==> config.mk <==
export PLATFORM = ihp-sg13g2
export DESIGN_NAME = block_commit_tracker_flat
export DESIGN_NICKNAME = d
export VERILOG_FILES = /design/src/rtl/block_commit_tracker_pkg.sv /design/src/rtl/block_commit_tracker_if.sv /design/src/rtl/block_commit_tracker_slot.sv /design/src/rtl/block_commit_tracker.sv /design/src/flat_wrapper.sv
export SDC_FILE = /design/constraint.sdc
export NUM_CORES = 2
export LEC_CHECK = 0
export BUFFER_PORTS_ARGS = -buffer_cell sg13g2_buf_1
export CORE_ASPECT_RATIO = 1.75
export CORE_UTILIZATION = 40
export DETAILED_ROUTE_END_ITERATION = 8
export PLACE_DENSITY_LB_ADDON = 0.3
export SYNTH_ARGS = -nofsm -noshare
export SYNTH_HDL_FRONTEND = slang
export SYNTH_SLANG_ARGS = --single-unit
==> constraint.sdc <==
create_clock -name clk -period 1.4 [get_ports clk]
set_input_delay 0.07 -clock clk [delete_from_list [all_inputs] [get_ports clk]]
set_output_delay 0.07 -clock clk [all_outputs]
set_load 0.01 [all_outputs]
==> src/rtl/block_commit_tracker_pkg.sv <==
// Shared types and constants for the block commit tracker.
//   block_header_t : header fields consumed at allocation (store mask, register write count)
//   slot_state_t   : per-slot architectural output bookkeeping
//   lsid_bit()     : one-hot store mask bit for an LSID
package block_commit_tracker_pkg;

  localparam int unsigned MAX_INFLIGHT_BLOCKS = 8;
  localparam int unsigned TIMEOUT_CYC_DEFAULT = 1024;
  localparam int unsigned LSID_W              = 5;
  localparam int unsigned MAX_STORES          = 32;
  localparam int unsigned WR_CNT_W            = 5;

  typedef struct packed {
    logic [MAX_STORES-1:0] store_mask;
    logic [WR_CNT_W-1:0]   num_reg_writes;
  } block_header_t;

  typedef struct packed {
    logic                  valid;
    logic [MAX_STORES-1:0] exp_mask;
    logic [WR_CNT_W-1:0]   exp_wr;
    logic [MAX_STORES-1:0] st_rcv;
    logic [WR_CNT_W-1:0]   wr_cnt;
    logic                  br_rcv;
    logic                  taken;
    logic [LSID_W-1:0]     exit_id;
  } slot_state_t;

  function automatic logic [MAX_STORES-1:0] lsid_bit(input logic [LSID_W-1:0] lsid);
    return MAX_STORES'(1) << lsid;
  endfunction

endpackage

==> src/rtl/block_commit_tracker_if.sv <==
// Bus between the block producer side (header path, output reports, flush)
// and the commit tracker.
//   master : drives alloc_valid/alloc_header, wr_*, st_*, br_*, flush;
//            observes alloc_ready/alloc_slot, commit_*, inflight_mask,
//            protocol_error, timeout_flush
//   slave  : the tracker, opposite directions
interface block_commit_tracker_if
  import block_commit_tracker_pkg::*;
#(
  parameter int unsigned N_SLOTS = MAX_INFLIGHT_BLOCKS
);
  localparam int unsigned SLOT_W = $clog2(N_SLOTS);

  logic                alloc_valid;
  block_header_t       alloc_header;
  logic                alloc_ready;
  logic [SLOT_W-1:0]   alloc_slot;

  logic                wr_valid;
  logic [SLOT_W-1:0]   wr_slot;
  logic                st_valid;
  logic [SLOT_W-1:0]   st_slot;
  logic [LSID_W-1:0]   st_lsid;
  logic                br_valid;
  logic [SLOT_W-1:0]   br_slot;
  logic                br_taken;
  logic [LSID_W-1:0]   br_exit_id;

  logic                flush;

  logic                commit;
  logic [SLOT_W-1:0]   commit_slot;
  logic                commit_taken;
  logic [LSID_W-1:0]   commit_exit_id;
  logic [N_SLOTS-1:0]  inflight_mask;
  logic                protocol_error;
  logic                timeout_flush;

  modport master (
    output alloc_valid, alloc_header,
    output wr_valid, wr_slot, st_valid, st_slot, st_lsid,
    output br_valid, br_slot, br_taken, br_exit_id, flush,
    input  alloc_ready, alloc_slot,
    input  commit, commit_slot, commit_taken, commit_exit_id,
    input  inflight_mask, protocol_error, timeout_flush
  );

  modport slave (
    input  alloc_valid, alloc_header,
    input  wr_valid, wr_slot, st_valid, st_slot, st_lsid,
    input  br_valid, br_slot, br_taken, br_exit_id, flush,
    output alloc_ready, alloc_slot,
    output commit, commit_slot, commit_taken, commit_exit_id,
    output inflight_mask, protocol_error, timeout_flush
  );

endinterface

==> src/rtl/block_commit_tracker_slot.sv <==
// block_slot_tracker: bookkeeping for one in-flight block slot.
//   clear        : synchronous discard (reset or flush), highest priority
//   load/hdr     : allocate this slot with a new header
//   retire       : slot is being committed this cycle
//   wr_hit, st_hit/st_lsid, br_hit/br_taken/br_exit_id : output reports aimed at this slot
//   valid, complete, taken, exit_id : registered slot status
//   err          : a report aimed at this slot this cycle is illegal and is dropped
module block_slot_tracker
  import block_commit_tracker_pkg::*;
(
  input  logic              clk,
  input  logic              clear,
  input  logic              load,
  input  block_header_t     hdr,
  input  logic              retire,
  input  logic              wr_hit,
  input  logic              st_hit,
  input  logic [LSID_W-1:0] st_lsid,
  input  logic              br_hit,
  input  logic              br_taken,
  input  logic [LSID_W-1:0] br_exit_id,
  output logic              valid,
  output logic              complete,
  output logic              taken,
  output logic [LSID_W-1:0] exit_id,
  output logic              err
);

  slot_state_t s_q;
  slot_state_t s_d;
  logic        wr_ok;
  logic        st_ok;
  logic        br_ok;

  always_comb begin
    wr_ok = wr_hit && s_q.valid && (s_q.wr_cnt != s_q.exp_wr);
    st_ok = st_hit && s_q.valid && s_q.exp_mask[st_lsid] && !s_q.st_rcv[st_lsid];
    br_ok = br_hit && s_q.valid && !s_q.br_rcv;
    err   = (wr_hit && !wr_ok) || (st_hit && !st_ok) || (br_hit && !br_ok);
  end

  // Reports arriving in the same cycle as retire are already illegal (the slot
  // is complete), so retire and accepted updates never overlap.
  always_comb begin
    s_d = s_q;
    if (load) begin
      s_d          = '0;
      s_d.valid    = 1'b1;
      s_d.exp_mask = hdr.store_mask;
      s_d.exp_wr   = hdr.num_reg_writes;
    end else begin
      if (retire) s_d.valid  = 1'b0;
      if (wr_ok)  s_d.wr_cnt = s_q.wr_cnt + WR_CNT_W'(1);
      if (st_ok)  s_d.st_rcv = s_q.st_rcv | lsid_bit(st_lsid);
      if (br_ok) begin
        s_d.br_rcv  = 1'b1;
        s_d.taken   = br_taken;
        s_d.exit_id = br_exit_id;
      end
    end
  end

  always_ff @(posedge clk) begin
    if (clear) s_q <= '0;
    else       s_q <= s_d;
  end

  assign valid    = s_q.valid;
  assign taken    = s_q.taken;
  assign exit_id  = s_q.exit_id;
  assign complete = s_q.valid && (s_q.st_rcv == s_q.exp_mask) &&
                    (s_q.wr_cnt == s_q.exp_wr) && s_q.br_rcv;

endmodule

==> src/rtl/block_commit_tracker.sv <==
// block_commit_tracker: tracks architectural outputs of in-flight blocks and
// commits them strictly in allocation order, one per cycle.
//   clk  : clock
//   rst  : synchronous active-high reset (also clears protocol_error)
//   bus  : block_commit_tracker_if.slave (alloc, output reports, flush, commit, status)
// Optional feature: define COMMIT_TIMEOUT_EN to enable the commit watchdog
// (TIMEOUT_CYC parameter); otherwise timeout_flush is tied low.
module block_commit_tracker
  import block_commit_tracker_pkg::*;
#(
  parameter int unsigned N_SLOTS = MAX_INFLIGHT_BLOCKS
`ifdef COMMIT_TIMEOUT_EN
  , parameter int unsigned TIMEOUT_CYC = TIMEOUT_CYC_DEFAULT
`endif
) (
  input  logic                  clk,
  input  logic                  rst,
  block_commit_tracker_if.slave bus
);

  localparam int unsigned SLOT_W = $clog2(N_SLOTS);

  logic [SLOT_W-1:0]  head_q;
  logic [SLOT_W-1:0]  tail_q;
  logic [SLOT_W:0]    count_q;
  logic               protocol_error_q;

  logic               flush_int;
  logic               tmo_fire;
  logic               alloc_fire;
  logic               commit_fire;

  logic [N_SLOTS-1:0] slot_valid;
  logic [N_SLOTS-1:0] slot_complete;
  logic [N_SLOTS-1:0] slot_taken;
  logic [N_SLOTS-1:0] slot_err;
  logic [LSID_W-1:0]  slot_exit [N_SLOTS];

  assign flush_int   = bus.flush || tmo_fire;
  // Ready is based on the registered count, so a slot freed by this cycle's
  // commit is not reusable until the next cycle.
  assign bus.alloc_ready = (count_q < (SLOT_W+1)'(N_SLOTS));
  assign alloc_fire  = bus.alloc_valid && bus.alloc_ready && !flush_int && !rst;
  assign commit_fire = slot_complete[head_q] && !flush_int && !rst;

  for (genvar i = 0; i < N_SLOTS; i++) begin : g_slot
    block_slot_tracker u_slot (
      .clk        (clk),
      .clear      (rst || flush_int),
      .load       (alloc_fire && (tail_q == SLOT_W'(i))),
      .hdr        (bus.alloc_header),
      .retire     (commit_fire && (head_q == SLOT_W'(i))),
      .wr_hit     (bus.wr_valid && (bus.wr_slot == SLOT_W'(i)) && !flush_int),
      .st_hit     (bus.st_valid && (bus.st_slot == SLOT_W'(i)) && !flush_int),
      .st_lsid    (bus.st_lsid),
      .br_hit     (bus.br_valid && (bus.br_slot == SLOT_W'(i)) && !flush_int),
      .br_taken   (bus.br_taken),
      .br_exit_id (bus.br_exit_id),
      .valid      (slot_valid[i]),
      .complete   (slot_complete[i]),
      .taken      (slot_taken[i]),
      .exit_id    (slot_exit[i]),
      .err        (slot_err[i])
    );
  end

  always_ff @(posedge clk) begin
    if (rst || flush_int) begin
      head_q  <= '0;
      tail_q  <= '0;
      count_q <= '0;
    end else begin
      if (alloc_fire)  tail_q <= tail_q + SLOT_W'(1);
      if (commit_fire) head_q <= head_q + SLOT_W'(1);
      case ({alloc_fire, commit_fire})
        2'b10:   count_q <= count_q + (SLOT_W+1)'(1);
        2'b01:   count_q <= count_q - (SLOT_W+1)'(1);
        default: count_q <= count_q;
      endcase
    end
  end

  always_ff @(posedge clk) begin
    if (rst)            protocol_error_q <= 1'b0;
    else if (|slot_err) protocol_error_q <= 1'b1;
  end

`ifdef COMMIT_TIMEOUT_EN
  localparam int unsigned TMO_W = $clog2(TIMEOUT_CYC);

  logic [TMO_W-1:0] tmo_cnt_q;

  assign tmo_fire = (count_q != '0) && (tmo_cnt_q == TMO_W'(TIMEOUT_CYC - 1));

  always_ff @(posedge clk) begin
    if (rst || flush_int || commit_fire || (alloc_fire && (count_q == '0)))
      tmo_cnt_q <= '0;
    else if (count_q != '0)
      tmo_cnt_q <= tmo_cnt_q + TMO_W'(1);
  end
`else
  assign tmo_fire = 1'b0;
`endif

  assign bus.alloc_slot     = tail_q;
  assign bus.commit         = commit_fire;
  assign bus.commit_slot    = commit_fire ? head_q : '0;
  assign bus.commit_taken   = commit_fire && slot_taken[head_q];
  assign bus.commit_exit_id = commit_fire ? slot_exit[head_q] : '0;
  assign bus.inflight_mask  = slot_valid;
  assign bus.protocol_error = protocol_error_q;
  assign bus.timeout_flush  = tmo_fire;

endmodule
==> src/flat_wrapper.sv <==
// flat-port wrapper written by rule: the top's interface ports become plain ports
module block_commit_tracker_flat import block_commit_tracker_pkg::*;
#(
  parameter int unsigned N_SLOTS = MAX_INFLIGHT_BLOCKS

)
  (clk, rst, bus_alloc_valid, bus_alloc_header, bus_wr_valid, bus_wr_slot, bus_st_valid, bus_st_slot, bus_st_lsid, bus_br_valid, bus_br_slot, bus_br_taken, bus_br_exit_id, bus_flush, bus_alloc_ready, bus_alloc_slot, bus_commit, bus_commit_slot, bus_commit_taken, bus_commit_exit_id, bus_inflight_mask, bus_protocol_error, bus_timeout_flush);
  block_commit_tracker_if #(.N_SLOTS(N_SLOTS)) bus_i ();
  input  logic clk;
  input  logic rst;
  input wire logic [$bits(bus_i.alloc_valid)-1:0] bus_alloc_valid;
  input wire logic [$bits(bus_i.alloc_header)-1:0] bus_alloc_header;
  input wire logic [$bits(bus_i.wr_valid)-1:0] bus_wr_valid;
  input wire logic [$bits(bus_i.wr_slot)-1:0] bus_wr_slot;
  input wire logic [$bits(bus_i.st_valid)-1:0] bus_st_valid;
  input wire logic [$bits(bus_i.st_slot)-1:0] bus_st_slot;
  input wire logic [$bits(bus_i.st_lsid)-1:0] bus_st_lsid;
  input wire logic [$bits(bus_i.br_valid)-1:0] bus_br_valid;
  input wire logic [$bits(bus_i.br_slot)-1:0] bus_br_slot;
  input wire logic [$bits(bus_i.br_taken)-1:0] bus_br_taken;
  input wire logic [$bits(bus_i.br_exit_id)-1:0] bus_br_exit_id;
  input wire logic [$bits(bus_i.flush)-1:0] bus_flush;
  output wire logic [$bits(bus_i.alloc_ready)-1:0] bus_alloc_ready;
  output wire logic [$bits(bus_i.alloc_slot)-1:0] bus_alloc_slot;
  output wire logic [$bits(bus_i.commit)-1:0] bus_commit;
  output wire logic [$bits(bus_i.commit_slot)-1:0] bus_commit_slot;
  output wire logic [$bits(bus_i.commit_taken)-1:0] bus_commit_taken;
  output wire logic [$bits(bus_i.commit_exit_id)-1:0] bus_commit_exit_id;
  output wire logic [$bits(bus_i.inflight_mask)-1:0] bus_inflight_mask;
  output wire logic [$bits(bus_i.protocol_error)-1:0] bus_protocol_error;
  output wire logic [$bits(bus_i.timeout_flush)-1:0] bus_timeout_flush;
  assign bus_i.alloc_valid = bus_alloc_valid;
  assign bus_i.alloc_header = bus_alloc_header;
  assign bus_i.wr_valid = bus_wr_valid;
  assign bus_i.wr_slot = bus_wr_slot;
  assign bus_i.st_valid = bus_st_valid;
  assign bus_i.st_slot = bus_st_slot;
  assign bus_i.st_lsid = bus_st_lsid;
  assign bus_i.br_valid = bus_br_valid;
  assign bus_i.br_slot = bus_br_slot;
  assign bus_i.br_taken = bus_br_taken;
  assign bus_i.br_exit_id = bus_br_exit_id;
  assign bus_i.flush = bus_flush;
  assign bus_alloc_ready = bus_i.alloc_ready;
  assign bus_alloc_slot = bus_i.alloc_slot;
  assign bus_commit = bus_i.commit;
  assign bus_commit_slot = bus_i.commit_slot;
  assign bus_commit_taken = bus_i.commit_taken;
  assign bus_commit_exit_id = bus_i.commit_exit_id;
  assign bus_inflight_mask = bus_i.inflight_mask;
  assign bus_protocol_error = bus_i.protocol_error;
  assign bus_timeout_flush = bus_i.timeout_flush;
  block_commit_tracker #(.N_SLOTS(N_SLOTS)) u_core (.clk(clk), .rst(rst), .bus(bus_i));
endmodule
[Yosys cells after proc, flatten, opt, wreduce, memory -nomap -nowiden]
Index checks and enable logic that the tools add are counted.
Operators by class
  shifts and indexed selects: 1
  add/sub/neg operators: 12
  equality and inequality tests: 61
  magnitude comparators: 4
  bitwise gates (word level): 9
  div/mod/pow operators: 0
  reductions and logical operators: 256
  multiplexer cells: 58
  multiply operators: 0
Operator list (count)
  $eq A32 B32 Y1: 8
  $or A32 B32 Y32: 8
  $logic_and A1 B1 Y1: 174
  $bmux W1 S5: 16
  $eq A3 B3 Y1 const B: 20
  $logic_not A1 Y1: 42
  $add A5 B1 Y5 const B: 8
  $eq A5 B5 Y1: 8
  $ne A5 B5 Y1: 8
  $mux W1: 34
  $shl A1 B5 Y32 const A: 1
  $eq A3 B2 Y1 const B: 10
  $reduce_bool A2 Y1: 9
  $logic_or A1 B1 Y1: 17
  $reduce_or A2 Y1: 8
  $bmux W5 S3: 1
  $eq A3 B1 Y1 const B: 5
  $logic_not A3 Y1: 5
  $mux W5: 3
  $pmux W4 S2: 1
  $reduce_or A8 Y1: 1
  $add A3 B1 Y3 const B: 2
  $bmux W1 S3: 2
  $lt A5 B6 Y1 const B: 1
  9 further kinds: 9
Word-level totals
  latch bits: 0
  output and inout port bits: 24
  bits in read-only memories: 0
  bits in registers: 667
  memories kept: 0
  logic and storage cells: 469
  bits of input ports: 64
  memory bits (writable): 0

[Longest topological paths before layout]
  word-level depth: 11
  gate-level depth with buffers: 14
  depth with buffers taken out: 9

[By module]
Synthesis repeated with hierarchy kept, for this count alone.
Unflattened totals
  cell total of the unflattened synthesis: 4209
  area, all modules: 69912.4 µm²
Modules (own cells, without submodules)
  block_slot_tracker (u_core.g_slot[0].u_slot ...): sequential area each 4017.1 µm², area each 8400.7 µm², instances 6, cells an instance 503
  block_slot_tracker (u_core.g_slot[3].u_slot): sequential area each 4017.1 µm², area each 8554.9 µm², instances 1, cells an instance 503
  block_slot_tracker (u_core.g_slot[7].u_slot): sequential area each 4017.1 µm², area each 8433.3 µm², instances 1, cells an instance 505
  block_commit_tracker: sequential area each 538.9 µm², area each 2520.2 µm², instances 1, cells an instance 183

[Worst setup path after synthesis]
No wires, ideal clock.
  path type: reg-to-reg
  start point: reg u_core.head_q[1]
  end point: reg u_core.count_q[1]
  cell stages (with the launch flop): 12
  path slack: -0.157 ns
  arrival: 1.435 ns
  buffers on the path: 2
  path through: dfrbpq_1 -> buf_16 -> nand2b_2 -> nor4_2 -> nand4_1 -> nor4_2 -> nor4_2 -> a22oi_1 -> buf_8 -> mux2_1 -> xnor2_1 -> nor2_1
On the way
  longest elaborated chain between the ends: 6
  elaborated cells between the ends (all ways): 8
  those cells by class: eq/ne (2); mux (3); reduce/logical (3)
RTL lines
  start, declared: RTL line block_commit_tracker.sv:23  | logic [SLOT_W-1:0] head_q;
  start signal, assigned: RTL line block_commit_tracker.sv:74  | if (commit_fire) head_q <= head_q + SLOT_W'(1);
  $bmux W1 S3 (*): RTL line block_commit_tracker.sv:44  | assign commit_fire = slot_complete[head_q] && !flush_int && !rst;
  $mux W1 (implied by the code) (*): RTL line block_commit_tracker.sv:44
  $logic_and A1 B1 Y1 (*) (2 in series): RTL line block_commit_tracker.sv:44
  $eq A2 B1 Y1 or $eq A2 B2 Y1 (tied branches): RTL line block_commit_tracker.sv:75  | case ({alloc_fire, commit_fire})
  $pmux W4 S2 or $reduce_bool A2 Y1 (tied branches)
  end signal, assigned: RTL line block_commit_tracker.sv:76  | 2'b10: count_q <= count_q + (SLOT_W+1)'(1);
  end signal, assigned: RTL line block_commit_tracker.sv:77  | 2'b01: count_q <= count_q - (SLOT_W+1)'(1);
  end signal, assigned: RTL line block_commit_tracker.sv:78  | default: count_q <= count_q;
  end, declared: RTL line block_commit_tracker.sv:25  | logic [SLOT_W:0] count_q;
Mark *: on every way between the ends. The rest lies on a longest branch, timed or not. The select of a mux whose other input is x is not followed.
A chain may end at the register's enable or synchronous reset.

[Worst setup path in the final report]
  start point: reg u_core.g_slot[4].u_slot.s_q[56] (netlist bit)
  end point: out bus_commit_slot[0]
On the way
  longest elaborated chain between the ends: 9
RTL lines
  start, declared: RTL line block_commit_tracker_slot.sv:29  | slot_state_t s_q;
  start signal, assigned: RTL line block_commit_tracker_slot.sv:64  | if (clear) s_q <= '0;
  start signal, assigned: RTL line block_commit_tracker_slot.sv:65  | else s_q <= s_d;
  $eq A32 B32 Y1: RTL line block_commit_tracker_slot.sv:71  | assign complete = s_q.valid && (s_q.st_rcv == s_q.exp_mask) &&
  $logic_and A1 B1 Y1 (2 in series): RTL line block_commit_tracker_slot.sv:71
  $logic_and A1 B1 Y1: RTL line block_commit_tracker_slot.sv:72  | (s_q.wr_cnt == s_q.exp_wr) && s_q.br_rcv;
  $bmux W1 S3: RTL line block_commit_tracker.sv:44
  $mux W1 (implied by the code): RTL line block_commit_tracker.sv:44
  $logic_and A1 B1 Y1 (2 in series): RTL line block_commit_tracker.sv:44
  $mux W3: RTL line block_commit_tracker.sv:107  | assign bus.commit_slot = commit_fire ? head_q : '0;
  end, declared: RTL line flat_wrapper.sv:26  | output wire logic [$bits(bus_i.commit_slot)-1:0] bus_commit_slot;
No other way between the ends. The select of a mux whose other input is x is not followed.

==> results.ini <==
[sta]
rsz0062_at_grt=yes
slew_headroom=0.827
hold_viol_final=0
fin_crit_ns=2.24
worst_pin_slew_ns=0.433
fmax_mhz=447
setup_viol=331
final.setup.worst_slack_ns=-0.836
clock-skew-final_ns=0.0265
slew_violations=0
drv_fanout=1
fin_crit_sh=1.60
holdWs_ns=0.0338

[clock_tree]
path_clk_slew_ns=0.03
cts-htree-levels=4
clock_sinks=667
cts-root-buf=buf_16
clockBufferDepth=3
cts_tree=built
cts_inserted_buffers=101
clock_latency_ns=0.36

[cells_and_area]
mostFrequentLayoutCells=934 x buf_1, 667 x tiehi, 614 x dfrbpq_1, 529 x nand2_1, 366 x a21oi_2
syn2layout_area_growth_pct=41.9
stdcell_count=5692
multi_input_comb_area_mm2=0.0312
final_layout_size_suffix_gt1_frac=0.254
fill_cells=8465
finalNetCount=5745
fin_area_mm2=0.0916
seq_area_mm2=0.0328
mostFrequentLayoutCell=buf_1
antenna_cells=0

[floorplan]
coreArea_mm2=0.161
num_rows=140
pin_count=88
die_height_um=566
die_w_um=339
initial_utilization=0.402
nWellTaps=0
dieArea_mm2=0.192

[route]
drt_iter0_drc=3067
routedLengthmetal2_um=104000
route.metal3.wl_um=72300
wl_per_cell_um=35.2
vias=34800
viasPerCell=6.11
highest_layer=Metal5
metal4_length_um=23600
ant_nets=0
wl_um=201000
drc=0
drt_pass1_iterations=6

[power_and_ir_drop]
pwr-share-clk=0.393
peakVddDrop_mv=22.6
p_sw_frac=0.163
combPwrFrac=0.043
switching_power_mw=7.46
power_mw=45.8
p_seq_frac=0.564
power_density_mw_per_mm2=500
power.leakage_nw=4970
intPower_mw=38.4

[placed_design]
placed_cells=5448
preCtsSetupSlack_ns=-0.746
dpl_cell_area_mm2=0.0793
gp_congestion=0.544
port_buffers=86
dp_hpwl_um=149000

[global_routing]
grt.overflow.total=0
grt_pass1_wl_um=272000
grt_antenna_before_repair=2
grt_pass1_vias=31500
track_usage=0.131
grt_max_degree=17

[setup_path]
slowest_stage=and4_2
crit_arrival_ns=2.17
worstPathCellList=xnor2_1 -> buf_2 -> nand4_1 -> nor4_1 -> and4_2 -> nor4_2 -> a22oi_1 -> buf_8 -> nand2_2 -> buf_8 -> inv_4 -> and2_1 -> buf_2
start_kind=flop
cp_top_family=simple AND/OR/NAND/NOR gates
rr_worst_depth=13
required_ns=1.33
cp-end-kind=output pin
reg2reg_slack_ns=-0.73
critPathKind=flop to output pin
endpoint=bus_commit_slot[0]
crit_buf_inv=5
worst-path-stages=13
crit_start=u_core.g_slot[4].u_slot.s_q[56]$_SDFFE_PP0P_
r2r-start=u_core.g_slot[4].u_slot.s_q[56]$_SDFFE_PP0P_
r2r_end=u_core.g_slot[0].u_slot.valid$_SDFFE_PP0P_
crit_fanout=8
max_stage_delay_ns=0.27

[synth]
syn_area_per_cell_um2=17.0
ys_seq_elements=667
synth_area_mm2=0.0646
ys_seq_area_frac=0.506
ys_warn_count=1
synthDistinctLibCells=39
syn_inst=3795

[run_status]
violations=fanout limit, setup timing
status=finished with violations

[hold_path]
hold_path.class=input pin to flop

[run]
drv_cap=0

## worst reg2reg max path, stage by stage (launching register included)
cell and delay, ns:
dfrbpq_1 0.19, xnor2_1 0.11, buf_2 0.11, nand4_1 0.25, nor4_1 0.20, and4_2 0.27
nor4_2 0.11, a22oi_1 0.14, buf_8 0.11, buf_1 0.14, nand2b_2 0.12, buf_1 0.10
o21ai_1 0.10, a21oi_1 0.08
## cell families after synthesis
kind of cell	count (synthesis)	synth area share
AO/OA/AOI/OAI	675	0.0957
XOR/XNOR	331	0.0744
multiplexers	88	0.0498
flip-flops	667	0.506
buffers and inverters	380	0.0647
other	2	0.000225
AND/OR/NAND/NOR	1652	0.209
## registers in the layout (all words and copies together) (netlist names)
name,flops
u_core.count_q,4
u_core.g_slot.u_slot.taken,8
u_core.g_slot.u_slot.valid,8
u_core.bus.protocol_error,1
u_core.g_slot.u_slot.exit_id,40
u_core.head_q,3
u_core.g_slot.u_slot.s_q,600
u_core.bus.alloc_slot,3
## power by group through the flow
| stage | registers (mW) | logic, mW | clock network (mW) |
|---|---|---|---|
| finish | 25.9 | 1.97 | 18.0 |
| global route | 25.9 | 2.10 | 18.6 |
| CTS | 25.9 | 1.86 | 17.9 |
| detailed placement | 26.1 | 1.82 | 0 |
| global placement | 26.1 | 1.82 | 0 |
| floorplan | 26.1 | 0.909 | 0 |
## routing by layer
layer / vias up / GRT usage
Metal2: 16400 / 0.352
Metal5: - / 0
Metal3: 1992 / 0.169
Metal1: 16300 / -
Metal4: 37 / 0.0237
## cell type report
cell class,instances,share of cell area
tie cells,668,0.0529
inverters,27,0.00174
flip-flops and latches,667,0.358
clock buffers,114,0.0564
repair buffers,1470,0.191
multi-input cells,2746,0.340
## Yosys cell counts, drive strengths merged
master	n	area, um^2
xnor2	94	1360
o21ai	30	272
nor3	33	321
inv	27	160
nand2	670	4870
nand3b	20	254
nor2	434	3160
tielo	1	7.26
and2	8	72.6
dfrbpq	667	32700
xor2	237	3440
and3	9	114
or2	6	54.4
a21o	3	38.1
nor4	67	860
buf	353	4020
a21oi	625	5670
nor2b	214	1950
and4	6	87.1
nand3	28	254
mux4	81	3090
mux2	7	127
tiehi	1	7.26
a221oi	4	58.1
nand4	34	370
nand2b	123	1130
a22oi	13	141
## worst min path at each step
stage | from | endpoint | slack, ns | cells after the start
2_1_floorplan | rst | u_core.bus.protocol_error$_SDFFE_PP0P_ | 0.13 | 1
3_3_place_gp | u_core.g_slot[1].u_slot.exit_id[0]$_SDFFE_PP0P_ | u_core.g_slot[1].u_slot.exit_id[0]$_SDFFE_PP0P_ | 0.29 | 2
3_5_place_dp | u_core.g_slot[1].u_slot.exit_id[0]$_SDFFE_PP0P_ | u_core.g_slot[1].u_slot.exit_id[0]$_SDFFE_PP0P_ | 0.29 | 2
4_1_cts | bus_alloc_header[5] | u_core.g_slot[0].u_slot.s_q[49]$_SDFFE_PP0P_ | 0.004 | 4
5_1_grt | bus_alloc_header[5] | u_core.g_slot[2].u_slot.s_q[49]$_SDFFE_PP0P_ | 0.0008 | 4
6_report | rst | u_core.bus.protocol_error$_SDFFE_PP0P_ | 0.03 | 3
## timing repair
action | CTS | global route
pin swaps | 133 | 361
setup buffers | 52 | 96
endpoints found under the hold margin | 47 | 0
hold buffers | 14 | 0
setup endpoints to repair | 401 | 607
resized for setup | 298 | 728
## per-stage QoR
| stage | utilization | setup TNS (ns) |
|---|---|---|
| after global routing | 0.571 | -116.56 |
| after CTS | 0.542 | -84.17 |
| after floorplan | - | -0.177 |
| final | 0.571 | -83.94 |
| after global placement | 0.494 | -128.82 |
| after detailed placement | 0.494 | -139.47 |
Note: power is estimated with default switching activity, not from simulation.
